<file path="src/rtl/mhp_tx.sv">
// mhp_tx: transmit-side MHP framer.
// Serialises one frame per accepted request into the eth write FIFO:
//   7-byte header, payload (read from a 1-cycle-latency bram port),
//   zero pad up to MIN_BYTES, 16-bit additive checksum.
// Every byte is an EMIT sub-phase (waits for i_wready) followed by a GAP
// sub-phase, so o_wvalid is a single-cycle strobe followed by a low cycle.
// Ports:
//   i_clk, i_rst_n                 clock, async active-low reset
//   i_send                         start request (IDLE only)
//   i_dst_addr, i_src_addr         16-bit addresses
//   i_dir, i_type                  packed into the d_type header byte
//   i_len                          payload length, 0 .. 2**ADDR_W
//   o_pl_raddr / i_pl_rdata        payload bram read port
//   o_wdata, o_wvalid, i_wready    eth write FIFO interface
//   o_busy, o_done, o_err          status (done/err are 1-cycle pulses)
module mhp_tx #(
  parameter int unsigned ADDR_W    = 10,
  parameter int unsigned MIN_BYTES = 46
) (
  input  logic              i_clk,
  input  logic              i_rst_n,
  input  logic              i_send,
  input  logic [15:0]       i_dst_addr,
  input  logic [15:0]       i_src_addr,
  input  logic              i_dir,
  input  logic [6:0]        i_type,
  input  logic [ADDR_W:0]   i_len,
  output logic [ADDR_W-1:0] o_pl_raddr,
  input  logic [7:0]        i_pl_rdata,
  output logic [7:0]        o_wdata,
  input  logic              i_wready,
  output logic              o_wvalid,
  output logic              o_busy,
  output logic              o_done,
  output logic              o_err
);

  localparam int unsigned LEN_W     = ADDR_W + 1;
  localparam int unsigned MAX_LEN   = 32'd1 << ADDR_W;
  localparam int unsigned HDR_BYTES = 7;
  localparam int unsigned OVH_BYTES = HDR_BYTES + 2;
  localparam int unsigned PAD_BASE  = (MIN_BYTES > OVH_BYTES) ? MIN_BYTES - OVH_BYTES : 0;

  typedef enum logic [2:0] {
    S_IDLE,
    S_HDR,
    S_PAY,
    S_PAD,
    S_CSUM,
    S_DONE
  } state_e;

  state_e            state_q, state_d;
  logic              emit_q, emit_d;
  logic [LEN_W-1:0]  idx_q, idx_d;
  logic [15:0]       dst_q, src_q;
  logic [7:0]        dtype_q;
  logic [LEN_W-1:0]  len_q, pad_q;
  logic [15:0]       csum_q, csum_d;
  logic [7:0]        wdata_q, wdata_d;
  logic              wvalid_q, wvalid_d;
  logic              busy_q, busy_d;
  logic              done_q, done_d;
  logic              err_q, err_d;
  logic [ADDR_W-1:0] raddr_q, raddr_d;

  logic              len_ok_c;
  logic              accept_c;
  logic [LEN_W-1:0]  pad_c;
  logic              byte_state_c;
  logic              fire_c;
  logic              last_c;
  logic [7:0]        cur_byte_c;
  logic [15:0]       len16_c;
  state_e            next_sec_c;

  // Request qualification and pad size, evaluated on the request inputs
  assign len_ok_c = (i_len <= LEN_W'(MAX_LEN));
  assign accept_c = (state_q == S_IDLE) && i_send && len_ok_c;
  assign pad_c    = (i_len < LEN_W'(PAD_BASE)) ? (LEN_W'(PAD_BASE) - i_len) : '0;

  // A byte transfers when an EMIT sub-phase sees the FIFO ready
  assign byte_state_c = (state_q == S_HDR) || (state_q == S_PAY) ||
                        (state_q == S_PAD) || (state_q == S_CSUM);
  assign fire_c       = byte_state_c && emit_q && i_wready;
  assign len16_c      = 16'(len_q);

  // Current byte of the active section
  always_comb begin
    cur_byte_c = 8'h00;
    case (state_q)
      S_HDR: begin
        case (idx_q[2:0])
          3'd0:    cur_byte_c = dst_q[15:8];
          3'd1:    cur_byte_c = dst_q[7:0];
          3'd2:    cur_byte_c = src_q[15:8];
          3'd3:    cur_byte_c = src_q[7:0];
          3'd4:    cur_byte_c = len16_c[15:8];
          3'd5:    cur_byte_c = len16_c[7:0];
          3'd6:    cur_byte_c = dtype_q;
          default: cur_byte_c = 8'h00;
        endcase
      end
      // bram output already reflects o_pl_raddr held since the preceding GAP
      S_PAY:   cur_byte_c = i_pl_rdata;
      S_CSUM:  cur_byte_c = idx_q[0] ? csum_q[7:0] : csum_q[15:8];
      default: cur_byte_c = 8'h00;
    endcase
  end

  // Last byte of the active section, and the section that follows it
  always_comb begin
    last_c     = 1'b0;
    next_sec_c = S_IDLE;
    case (state_q)
      S_HDR: begin
        last_c = (idx_q == LEN_W'(HDR_BYTES - 1));
        if (len_q != '0)      next_sec_c = S_PAY;
        else if (pad_q != '0) next_sec_c = S_PAD;
        else                  next_sec_c = S_CSUM;
      end
      S_PAY: begin
        last_c     = (idx_q == (len_q - LEN_W'(1)));
        next_sec_c = (pad_q != '0) ? S_PAD : S_CSUM;
      end
      S_PAD: begin
        last_c     = (idx_q == (pad_q - LEN_W'(1)));
        next_sec_c = S_CSUM;
      end
      S_CSUM: begin
        last_c     = (idx_q == LEN_W'(1));
        next_sec_c = S_DONE;
      end
      default: begin
        last_c     = 1'b0;
        next_sec_c = S_IDLE;
      end
    endcase
  end

  // State register plus all registered outputs and request latches
  always_ff @(posedge i_clk or negedge i_rst_n) begin
    if (!i_rst_n) begin
      state_q  <= S_IDLE;
      emit_q   <= 1'b0;
      idx_q    <= '0;
      dst_q    <= '0;
      src_q    <= '0;
      dtype_q  <= '0;
      len_q    <= '0;
      pad_q    <= '0;
      csum_q   <= '0;
      wdata_q  <= '0;
      wvalid_q <= 1'b0;
      busy_q   <= 1'b0;
      done_q   <= 1'b0;
      err_q    <= 1'b0;
      raddr_q  <= '0;
    end else begin
      state_q  <= state_d;
      emit_q   <= emit_d;
      idx_q    <= idx_d;
      csum_q   <= csum_d;
      wdata_q  <= wdata_d;
      wvalid_q <= wvalid_d;
      busy_q   <= busy_d;
      done_q   <= done_d;
      err_q    <= err_d;
      raddr_q  <= raddr_d;
      if (accept_c) begin
        dst_q   <= i_dst_addr;
        src_q   <= i_src_addr;
        dtype_q <= {i_dir, i_type};
        len_q   <= i_len;
        pad_q   <= pad_c;
      end
    end
  end

  // Next-state: sequencing of sections and EMIT/GAP sub-phases
  always_comb begin
    state_d = state_q;
    emit_d  = emit_q;
    idx_d   = idx_q;
    case (state_q)
      S_IDLE: begin
        if (accept_c) begin
          state_d = S_HDR;
          emit_d  = 1'b1;
          idx_d   = '0;
        end
      end
      S_HDR, S_PAY, S_PAD, S_CSUM: begin
        if (emit_q) begin
          if (i_wready) emit_d = 1'b0;
        end else begin
          emit_d = 1'b1;
          if (last_c) begin
            idx_d   = '0;
            state_d = next_sec_c;
          end else begin
            idx_d = idx_q + LEN_W'(1);
          end
        end
      end
      S_DONE: begin
        state_d = S_IDLE;
        emit_d  = 1'b0;
      end
      default: begin
        state_d = S_IDLE;
        emit_d  = 1'b0;
        idx_d   = '0;
      end
    endcase
  end

  // Output/datapath next values
  always_comb begin
    wvalid_d = fire_c;
    wdata_d  = fire_c ? cur_byte_c : wdata_q;
    busy_d   = busy_q;
    done_d   = 1'b0;
    err_d    = 1'b0;
    csum_d   = csum_q;
    raddr_d  = raddr_q;
    case (state_q)
      S_IDLE: begin
        wdata_d = 8'h00;
        raddr_d = '0;
        busy_d  = accept_c;
        err_d   = i_send && !len_ok_c;
        if (accept_c) csum_d = '0;
      end
      S_HDR, S_PAY, S_PAD, S_CSUM: begin
        if (fire_c && ((state_q == S_HDR) || (state_q == S_PAY))) begin
          csum_d = csum_q + 16'(cur_byte_c);
        end
        // Advance the read address during the GAP that precedes the next payload byte
        if (fire_c && (state_q == S_PAY)) begin
          raddr_d = last_c ? '0 : ADDR_W'(idx_q + LEN_W'(1));
        end
        if ((state_q == S_CSUM) && !emit_q && last_c) begin
          done_d  = 1'b1;
          wdata_d = 8'h00;
        end
      end
      S_DONE: begin
        busy_d  = 1'b0;
        wdata_d = 8'h00;
        raddr_d = '0;
      end
      default: begin
        busy_d  = 1'b0;
        wdata_d = 8'h00;
        raddr_d = '0;
      end
    endcase
  end

  assign o_pl_raddr = raddr_q;
  assign o_wdata    = wdata_q;
  assign o_wvalid   = wvalid_q;
  assign o_busy     = busy_q;
  assign o_done     = done_q;
  assign o_err      = err_q;

endmodule

</file>
<file path="config.mk">
export PLATFORM = ihp-sg13g2
export DESIGN_NAME = mhp_tx
export DESIGN_NICKNAME = d
export VERILOG_FILES = /design/src/rtl/mhp_tx.sv
export SDC_FILE = /design/constraint.sdc
export NUM_CORES = 1
export LEC_CHECK = 0
export BUFFER_PORTS_ARGS = -buffer_cell sg13g2_buf_2
export CORE_ASPECT_RATIO = 0.7
export CORE_MARGIN = 20
export CORE_UTILIZATION = 54
export CTS_BUF_LIST = sg13g2_buf_4
export DETAILED_ROUTE_END_ITERATION = 16
export GPL_ROUTABILITY_DRIVEN = 1
export PLACE_DENSITY = 0.79
export RECOVER_POWER = 50
export SLEW_MARGIN = 20
export SYNTH_ARGS = -nofsm -noshare
export SYNTH_HDL_FRONTEND = slang
export SYNTH_SLANG_ARGS = --single-unit
</file>
<file path="constraint.sdc">
create_clock -name i_clk -period 2.4 [get_ports i_clk]
set_clock_uncertainty 0.1 [all_clocks]
set_input_delay 0.12 -clock i_clk [delete_from_list [all_inputs] [get_ports i_clk]]
set_output_delay 0.12 -clock i_clk [all_outputs]
set_load 0.05 [all_outputs]
</file>
==> summary.md, run 1 <==
| Metric | Value |
|---|---|
| Vias per cell | `6.76` |
| I/O pin count | `85` |
| Drt initial violations | `507` |
| Detail Route Antenna Nets | `0` |
| Most frequent cells in the layout | `buf_1 (132), dfrbpq_1 (106), buf_2 (73), o21ai_1 (68), mux2_1 (67)` |
| Max Fclk | `0.407 GHz` |
| Max Cap Viol | `0` |
| Initial core utilization | `56.6%` |
| Area of the core | `0.0218 mm^2` |
| Pwr dens | `between 300 and 400 mW/mm^2` |
| Fin util | `around two thirds` |
| CP Capture Type | `flip-flop` |
| Die W | `221 um` |
| Largest net degree at the start of global routing | `17` |
| Warnings from Yosys | `1` |
| Setup slack after layout | `-0.0570 ns` |
| Dpl hpwl | `21,800 um` |
| Clock Latency Late Sink | `0.31 ns` |
| Tcrit/Tclk final | `102%` |
| Startpoint Class | `flip-flop` |
| Top FF cell, synth | `dfrbpq_1` |
| DRT Pass-1 Iters | `5` |
| Top cells by area, synth | `dfrbpq_1 (44%), mux2_1 (9.9%), o21ai_1 (5.0%)` |
| Combinational share of power | `30.9%` |
| Final hold viol count | `0` |
| P&R area growth vs syn | `19.1%` |
| Routed WL per cell | `30.0 um` |
| Via count | `6,576` |
| Die area | `0.0367 mm^2` |
| Slew Viols, Final | `0` |
| Longest Clk Path Bufs | `2` |
| Largest area contributor in the netlist | `dfrbpq_1` |
| Core Rows | `32` |
| Die Ht | `166 um` |
| Relative slew slack | `81.0%` |
| Antenna violations before repair | `0` |
| Failing checks | `max-fanout violations, negative setup slack` |
| Hold slack | `~0.10 ns` |
| Switching pwr | `1500 uW` |
| Vias in the first global route | `6,471` |
| Worst vdd ir | `0.00913 V` |
| Root Driver | `buf_4` |
| Switching share of power | `28.5%` |
| RSZ-0062 raised after global routing | `yes` |
| P_int | `3750 uW` |
| Number of fill cells | `1,024` |
| Hold WC Path Type | `in2reg` |
| Clk pwr share | `12.5%` |
| First-pass GRT wire length | `44,300 um` |
| Commonest non-fill, non-tap cell in the layout | `buf_1` |
| Yosys cell types | `39` |
| Post-Route WL | `29,200 um` |
| Post-Syn Area | `between 0.01 and 0.015 mm^2` |
| Final setup fails | `7` |
| Routability Congestion | `0.566` |
| DRC | `0` |
| Ant. Diodes | `0` |
| Post-synth top area share | `43.7%` |
| Mean Syn Cell Area | `approximately 16 um^2` |
| Reg2reg setup slack | `-0.06 ns` |
| Max Fanout on Critical Path | `5` |
| Worst Tran Pin Value | `0.477 ns` |
| CP Class | `reg2reg` |
| Buffers on Ports | `84` |
| Global route overflow | `0` |
| Tap Cells | `0` |
| CTS tree | `built` |
| Total number of H-tree levels | `4` |
| Synthesized flop and latch total | `110` |
| Pins over their fanout limit | `1` |
| Tmin final | `approximately 2.5 ns` |
| Pleak | `0.540 uW` |
| Critical Path AT | `2.54 ns` |
| Gr usage total | `10.3%` |
| Outcome | `finished with violations` |
| Reg power frac | `56.6%` |
| Sequential fraction of the synthesis area | `43.7%` |
| # nets final | `between 1,000 and 1,500` |
| Worst-path clk slew | `0.06 ns` |
| CTS Sinks | `110` |
| Synthesized instance count | `749` |
| Share of cells above drive strength 1 | `13.7%` |
| Syn Nets | `roughly 810` |
| Worst EP required | `2.48 ns` |
| Clock buffer count from CTS | `17` |
cell usage after synthesis, types with 9 or more instances:
| library cell | instances |
|---|---|
| buf_2 | 9 |
| nor3_1 | 25 |
| nand2b_1 | 13 |
| o21ai_1 | 68 |
| mux2_1 | 67 |
| or3_1 | 11 |
| nand3b_1 | 9 |
| nor4_1 | 18 |
| xnor2_1 | 23 |
| nor2_1 | 68 |
| nand3_1 | 16 |
| a21oi_1 | 34 |
| a221oi_1 | 18 |
| and2_1 | 13 |
| nor2b_1 | 18 |
| a22oi_1 | 18 |
| nand2_1 | 51 |
| inv_1 | 33 |
| dfrbpq_1 | 110 |
| a21o_1 | 25 |
| buf_1 | 42 |
registers in the layout, indices dropped and copies added (netlist names), 3 cells and up:
register    count
state_q         3
pad_q           6
len_q          11
o_pl_raddr     10
dtype_q         8
src_q          16
dst_q          16
idx_q          11
o_wdata         8
csum_q         16
path summary, 6_finish.rpt:
kind                       startpoint    endpoint  cells after the start
max in group asynchronous     i_rst_n  csum_q[10]                      5
setup reg to reg             idx_q[0]  csum_q[15]                     13
setup / recovery             idx_q[0]  csum_q[15]                     13
min in group asynchronous     i_rst_n    len_q[4]                      2
hold reg to reg            o_wdata[4]  o_wdata[4]                      2
hold / removal                 i_send       o_err                      4
power groups by stage:
| stage | Sequential [uW] | Clock [uW] | Combinational (uW) |
|---|---|---|---|
| 6_report | 2980 | 654 | 1620 |
| 3_5_place_dp | 3010 | 0 | 1370 |
| 5_1_grt | 2990 | 710 | 1740 |
| 2_1_floorplan | 2970 | 0 | 1060 |
| 4_1_cts | 2970 | 658 | 1470 |
| 3_3_place_gp | 2990 | 0 | 1310 |
cell families (layout without fill, tap and decap cells):
family | count (synthesis) | in the layout | synth area share (%)
flops | 110 | 110 | 43.7
xor+xnor | 29 | 29 | 3.42
compound gates | 167 | 167 | 14.3
mux | 73 | 73 | 11.7
simple gates | 273 | 273 | 20.0
buf+inv | 97 | 321 | 6.86
layout make-up:
cell class / count / area (um^2) / area share, %
clock buffers: 17 / 247 / 1.68
multi-input cells: 542 / 6170 / 42.1
inverters: 34 / 187 / 1.27
clock inverters: 2 / 10.9 / 0.0742
flip-flops and latches: 110 / 5400 / 36.8
repair buffers: 268 / 2660 / 18.1
metrics by stage:
stage | setup slack, ns | TNS, ns | std cells | power [uW] | cell area (um^2)
after floorplan | 0.0996 | 0 | 749 | 4040 | 12300
after global placement | 0.0293 | 0 | 870 | 4310 | 13200
after detailed placement | -0.0407 | -0.0654 | 870 | 4380 | 13200
after CTS | 0.00875 | 0 | 953 | 5100 | 14400
after global routing | -0.187 | -1.31 | 973 | 5450 | 14700
final | -0.0570 | -0.174 | 973 | 5250 | 14700
per-layer routing:
layer,wire length (um),track usage (%),vias to the layer above
Metal5,42,0,-
Metal4,1850,0.428,12
Metal3,14100,18.0,310
Metal2,13200,23.3,3077
Metal1,-,-,3177
critical path, cell delays in order, from the launching register on:
cell,delay [ns]
dfrbpq_2,0.24
buf_1,0.09
nor2b_1,0.14
a221oi_1,0.14
or3_1,0.22
a221oi_1,0.21
or2_1,0.13
a221oi_1,0.04
a221oi_1,0.25
a221oi_1,0.19
buf_2,0.14
nor4_2,0.19
nand4_1,0.18
a21oi_2,0.08
what timing repair did:
action,CTS,global route
setup buffers,11,21
pin swaps,10,39
endpoints found under the setup margin,16,47
hold endpoints to repair,62,0
hold buffers,53,0
resized for setup,13,28
Note: power is estimated with default switching activity, not from simulation.
==> inputs of run 2 (changes only) <==
==> constraint.sdc (replaced) <==
create_clock -name i_clk -period 2.05 [get_ports i_clk]
set_clock_uncertainty 0.1 [all_clocks]
set_input_delay 0.1025 -clock i_clk [delete_from_list [all_inputs] [get_ports i_clk]]
set_output_delay 0.1025 -clock i_clk [all_outputs]
set_load 0.05 [all_outputs]
==> run 2 against run 1 <==
The flow still finishes with violations (max-fanout violations, negative setup slack); flip-flop and latch count unchanged; total power increased by 24%; cell area increased by 9.9%; global-route usage increased by 1.1 points; sequential power increased by 15%; die area unchanged; maximum frequency decreased by 2.9%; worst hold slack got worse by 0.053 ns; sequential share of layout area decreased by 3.3 points; largest power group unchanged; highest routed layer unchanged.
==> summary.md, run 2 (synthesis gave the netlist of run 1 again) <==
| Metric | Value |
|---|---|
| Clock Latency Late Sink | `0.31 ns` |
| Tcrit/Tclk final | `123%` |
| Area of the core | `0.0218 mm^2` |
| Pleak | `0.480 uW` |
| Hold WC Path Type | `in2reg` |
| Fin util | `74.0%` |
| Relative slew slack | `about four fifths` |
| Core Rows | `32` |
| Regs by FF count | `csum_q (16), dst_q (16), src_q (16)` |
| Worst vdd ir | `roughly 0.0057 V` |
| Ant. Diodes | `0` |
| Tap Cells | `0` |
| Routed WL per cell | `29.5 um` |
| Hold slack | `around 0.047 ns` |
| Antenna violations before repair | `0` |
| Initial core utilization | `56.6%` |
| DRC | `0` |
| Longest Clk Path Bufs | `2` |
| Worst-path clk slew | `around 0.06 ns` |
| Pins over their fanout limit | `1` |
| Final hold viol count | `0` |
| Buffers on Ports | `84` |
| CP Capture Type | `flip-flop` |
| Die Ht | `166 um` |
| Worst EP required | `2.14 ns` |
| Tmin final | `2.53 ns` |
| Global route overflow | `0` |
| Drt initial violations | `595` |
| CP Class | `reg2reg` |
| Most frequent cells in the layout | `buf_1 (212), dfrbpq_1 (105), buf_2 (91), o21ai_1 (68), mux2_1 (65)` |
| Largest net degree at the start of global routing | `17` |
| Pre-CTS setup slack | `-0.382 ns` |
| Critical Path AT | `2.61 ns` |
| Worst Tran Pin Value | `0.519 ns` |
| Slew Viols, Final | `0` |
| Area of the multi-input gates | `0.00644 mm^2` |
| Clock buffer count from CTS | `17` |
| First-pass GRT wire length | `48,700 um` |
| DRT Pass-1 Iters | `6` |
| Routability Congestion | `0.540` |
| Dpl hpwl | `23,100 um` |
| Die area | `0.0367 mm^2` |
| Reg area | `0.00540 mm^2` |
| I/O pin count | `85` |
| Pwr dens | `404 mW/mm^2` |
| CTS Sinks | `110` |
| Vias in the first global route | `a little over 7,000` |
| Failing checks | `max-fanout violations, negative setup slack` |
| CTS tree | `built` |
| Setup slack after layout | `-0.479 ns` |
| Number of fill cells | `901` |
| P&R area growth vs syn | `30.8%` |
| Max Fanout on Critical Path | `6` |
| Startpoint Class | `flip-flop` |
| Detail Route Antenna Nets | `0` |
| Max Cap Viol | `0` |
| RSZ-0062 raised after global routing | `yes` |
| Final setup fails | `47` |
| Outcome | `finished with violations` |
| Total number of H-tree levels | `4` |
| Post-Route WL | `32,300 um` |
| Gr usage total | `a little under an eighth` |
| Vias per cell | `6.58` |
| Via count | `about 7,200` |
| Die W | `221 um` |
| Root Driver | `buf_4` |
| Commonest non-fill, non-tap cell in the layout | `buf_1` |
| # nets final | `1,145` |
| Share of cells above drive strength 1 | `around 18%` |
| Max Fclk | `approximately 0.40 GHz` |
run 2: changes by cell type in the layout (fill, tap and decap cells not counted), sizes merged:
cell / before / now
buf: 232 / 339
inv: 36 / 49
dlygate4sd3: 53 / 55
run 2: repair_timing:
action | 4_1_cts | 5_1_grt
hold buffers | 55 | 0
pin swaps | 38 | 36
hold endpoints to repair | 61 | 0
setup buffers | 36 | 13
setup endpoints to repair | 58 | 77
gates resized for setup | 42 | 38
run 2: final timing paths:
path | from | to | slack (ns) | cells past startpoint
setup / recovery | idx_q[1] | csum_q[15] | -0.48 | 15
min in group asynchronous | i_rst_n | csum_q[8] | 0.39 | 2
hold / removal | i_len[3] | pad_q[5] | 0.05 | 4
setup reg to reg | idx_q[1] | csum_q[15] | -0.48 | 15
hold reg to reg | o_pl_raddr[3] | o_pl_raddr[3] | 0.21 | 1
max in group asynchronous | i_rst_n | pad_q[2] | 0.86 | 4
run 2: critical path, stage by stage (launching register included):
cell and delay (ns):
dfrbpq_2 0.22, buf_2 0.11, mux4_1 0.21, nor2_1 0.05
or4_1 0.20, buf_1 0.08, a22oi_1 0.15, a21o_2 0.14
buf_8 0.08, a21oi_2 0.06, a221oi_1 0.23, a221oi_1 0.17
buf_1 0.11, or4_1 0.26, o21ai_1 0.15, a21oi_2 0.09
run 2: area by class of cell:
cell class,count,share of cell area (%)
Timing Repair Buffer,377,23.3
Inverter,34,1.18
Clock buffer,17,1.53
Sequential cell,110,33.5
Clock inverter,15,0.507
Multi-Input combinational cell,542,40.0
run 2: per-layer routing:
layer / part of all wire, % / vias to the layer above / track usage, % / wire length (um)
Metal4: 8.3 / 25 / 1.30 / 2670
Metal1: - / 3405 / - / -
Metal5: 0.31 / - / 0 / 99
Metal2: 50 / 3320 / 28.5 / 16300
Metal3: 41 / 451 / 17.1 / 13300
run 2: per-stage QoR:
stage	instances	instance area [um^2]	total power, uW	TNS (ns)
after detailed placement	975	14300	5320	-11.81
final	1095	16100	6510	-13.86
after floorplan	749	12600	4770	-2.02
after global routing	1095	16100	6740	-17.85
after global placement	975	14300	5240	-7.95
after CTS	1091	16000	6320	-9.50
run 2: report_power, final:
part / switching, uW / internal (uW)
sequential: 197 / 3240
combinational: 1210 / 1020
clock: 515 / 327
==> inputs of run 3 (changes only) <==
--- a/config.mk
+++ b/config.mk
@@ -12,7 +12,7 @@
 export CTS_BUF_LIST = sg13g2_buf_4
 export DETAILED_ROUTE_END_ITERATION = 16
 export GPL_ROUTABILITY_DRIVEN = 1
-export PLACE_DENSITY = 0.79
+export PLACE_DENSITY = 0.86
 export RECOVER_POWER = 50
 export SLEW_MARGIN = 20
 export SYNTH_ARGS = -nofsm -noshare
==> run 3 against run 2 <==
The flow still finishes with violations (max-fanout violations, negative setup slack); worst setup slack lost 0.017 ns; core utilization grew 0.51 points; combinational power grew 4%; cell area grew 0.69%; worst hold slack lost 0.0059 ns; die area is the same; largest power group unchanged; wire length grew 2.6%; total power grew 1.3%; critical endpoint is now csum_q[13].
==> summary.md, run 3 (synthesis gave the netlist of run 1 again) <==
| Metric | Value |
|---|---|
| First-pass GRT wire length | `48,900 um` |
| Antenna violations before repair | `0` |
| Failing checks | `max-fanout violations, negative setup slack` |
| DRC | `0` |
| Tmin final | `approximately 2.5 ns` |
| Hold WC Path Type | `in2reg` |
| Share of cells above drive strength 1 | `19.8%` |
| Pre-CTS setup slack | `-0.342 ns` |
| Clock buffer count from CTS | `17` |
| Most frequent cells in the layout | `buf_1 (200), buf_2 (117), dfrbpq_1 (104), o21ai_1 (68), mux2_1 (65)` |
| Fin util | `74.5%` |
| FF-to-FF End | `csum_q[13]` |
| Final setup fails | `47` |
| Hold Path Origin | `i_send` |
| Final hold viol count | `0` |
| Overall power | `6590 uW` |
| Relative slew slack | `80.5%` |
| Critical Path AT | `2.63 ns` |
| Worst Tran Pin Value | `a little under 0.5 ns` |
| CTS Sinks | `110` |
| Pwr dens | `406 mW/mm^2` |
| Routed WL per cell | `29.9 um` |
| Setup slack after layout | `-0.496 ns` |
| Most Frequent Cell on Critical Path | `a221oi_1` |
| Post-Route WL | `approximately 33,000 um` |
| Min-Delay Endpoint | `len_q[10]` |
| Worst Setup SP | `idx_q[0]` |
| Cell Chain, Critical Path | `buf_2 -> buf_2 -> nor2b_2 -> a221oi_1 -> or3_1 -> buf_1 -> nand2_1 -> and3_1 -> a221oi_1 -> a221oi_1 -> a221oi_1 -> or4_1 -> or3_1 -> a21oi_2` |
| Crit-path leading delay family | `simple AND/OR/NAND/NOR gates` |
| P&R area growth vs syn | `31.7%` |
| Metal3 Use GR | `16.9%` |
| Register-to-Register Path Depth | `14` |
| Clock Latency Late Sink | `0.31 ns` |
| Root Driver | `buf_4` |
| Dpl hpwl | `22,000 um` |
| Ant. Diodes | `0` |
| Gr usage total | `a little under an eighth` |
| Regs by FF count | `csum_q (16), dst_q (16), src_q (16)` |
| Worst r2r src | `idx_q[0]` |
| Vias in the first global route | `7,007` |
| Metal4 Use GR | `less than 1%` |
| Largest net degree at the start of global routing | `17` |
| RSZ-0062 raised after global routing | `yes` |
| Startpoint Class | `flip-flop` |
| Max Cap Viol | `0` |
| Pleak | `0.479 uW` |
| Worst EP required | `between 2 and 2.5 ns` |
| CP Class | `reg2reg` |
| Die area | `0.0367 mm^2` |
| Initial core utilization | `56.6%` |
| Reg2reg setup slack | `-0.50 ns` |
| Crit path buf inv count | `3` |
| GRT Metal2 Usage | `just under 30%` |
| DRT Pass-1 Iters | `5` |
| Tap Cells | `0` |
| Slew Viols, Final | `0` |
| Max Fanout on Critical Path | `6` |
| Hold depth | `5` |
| Worst vdd ir | `0.00722 V` |
| Global route overflow | `0` |
| Die Ht | `around 170 um` |
| Longest Clk Path Bufs | `2` |
| CP Capture Type | `flip-flop` |
| # nets final | `1,160` |
| I/O pin count | `85` |
| Max Fclk | `between 0.3 and 0.4 GHz` |
| Buffers on Ports | `84` |
| Worst-path clk slew | `about 0.06 ns` |
| Via count | `7,348` |
| Total number of H-tree levels | `4` |
| Area of the core | `0.0218 mm^2` |
| Core Rows | `32` |
| Max incr delay on CP | `0.33 ns` |
| Outcome | `finished with violations` |
| Die W | `221 um` |
| Tcrit/Tclk final | `124%` |
| Routability Congestion | `0.523` |
| Pins over their fanout limit | `1` |
| Drt initial violations | `between 700 and 800` |
| Global routing's busiest layer | `Metal2` |
| CTS tree | `built` |
| Vias per cell | `about 6.6` |
| Worst path slowest cell | `or4_1` |
| Commonest non-fill, non-tap cell in the layout | `buf_1` |
| Detail Route Antenna Nets | `0` |
## run 3: cell types whose count changed in the layout (fill, tap and decap cells not counted), sizes merged
cell	previous run	this run
dlygate4sd3	55	54
buf	339	355
## run 3: how the worst max path moves through the flow
stage                       endpoint  slack, ns  depth (start not counted)
after detailed placement  csum_q[15]      -0.34                         14
after CTS                  csum_q[9]      -0.27                         14
after global routing       csum_q[9]      -0.58                         16
after floorplan           csum_q[13]      -0.20                         14
final                     csum_q[13]      -0.50                         14
after global placement    csum_q[15]      -0.23                         13
## run 3: final cells by class
cell class	instances	area [um^2]
timing repair buffer	392	3910
clock inverter	15	81.6
clock buffer	17	247
fill	869	5540
multi-input combinational	542	6400
sequential	110	5400
inverter	34	187
## run 3: worst register-to-register path, stage delays in order, from the launching register on
cell and delay, ns:
dfrbpq_2 0.21, buf_2 0.12, buf_2 0.11, nor2b_2 0.07, a221oi_1 0.12, or3_1 0.19, buf_1 0.10, nand2_1 0.09
and3_1 0.13, a221oi_1 0.09, a221oi_1 0.30, a221oi_1 0.23, or4_1 0.33, or3_1 0.17, a21oi_2 0.07
## run 3: repair_timing
item	CTS	global route
cloned	0	0
hold endpoints to repair	59	0
pin swaps	46	38
setup endpoints to repair	62	78
setup buffers	40	23
hold buffers	54	0
gates resized for setup	43	28
## run 3: per-layer routing
layer | up-vias | routed length (um) | part of all wire [%]
Metal1 | 3435 | - | -
Metal2 | 3356 | 16200 | 49
Metal3 | 540 | 13100 | 40
Metal4 | 17 | 3690 | 11
Metal5 | - | 137 | 0.41
## run 3: through the flow
step / cells / hold slack [ns] / cell area, um^2 / TNS [ns]
6_report: 1110 / 0.0415 / 16200 / -12.49
5_1_grt: 1110 / 0.0419 / 16200 / -17.87
4_1_cts: 1093 / 0.00414 / 16000 / -8.38
3_5_place_dp: 974 / 0.177 / 14300 / -10.42
3_3_place_gp: 974 / 0.177 / 14300 / -5.92
2_1_floorplan: 749 / 0.0843 / 12600 / -2.02
## run 3: power by group
part / switching (uW) / total [uW] / internal, uW
logic: 1250 / 2320 / 1070
clock network: 502 / 829 / 327
registers: 206 / 3450 / 3240
total: 1950 / 6590 / 4640
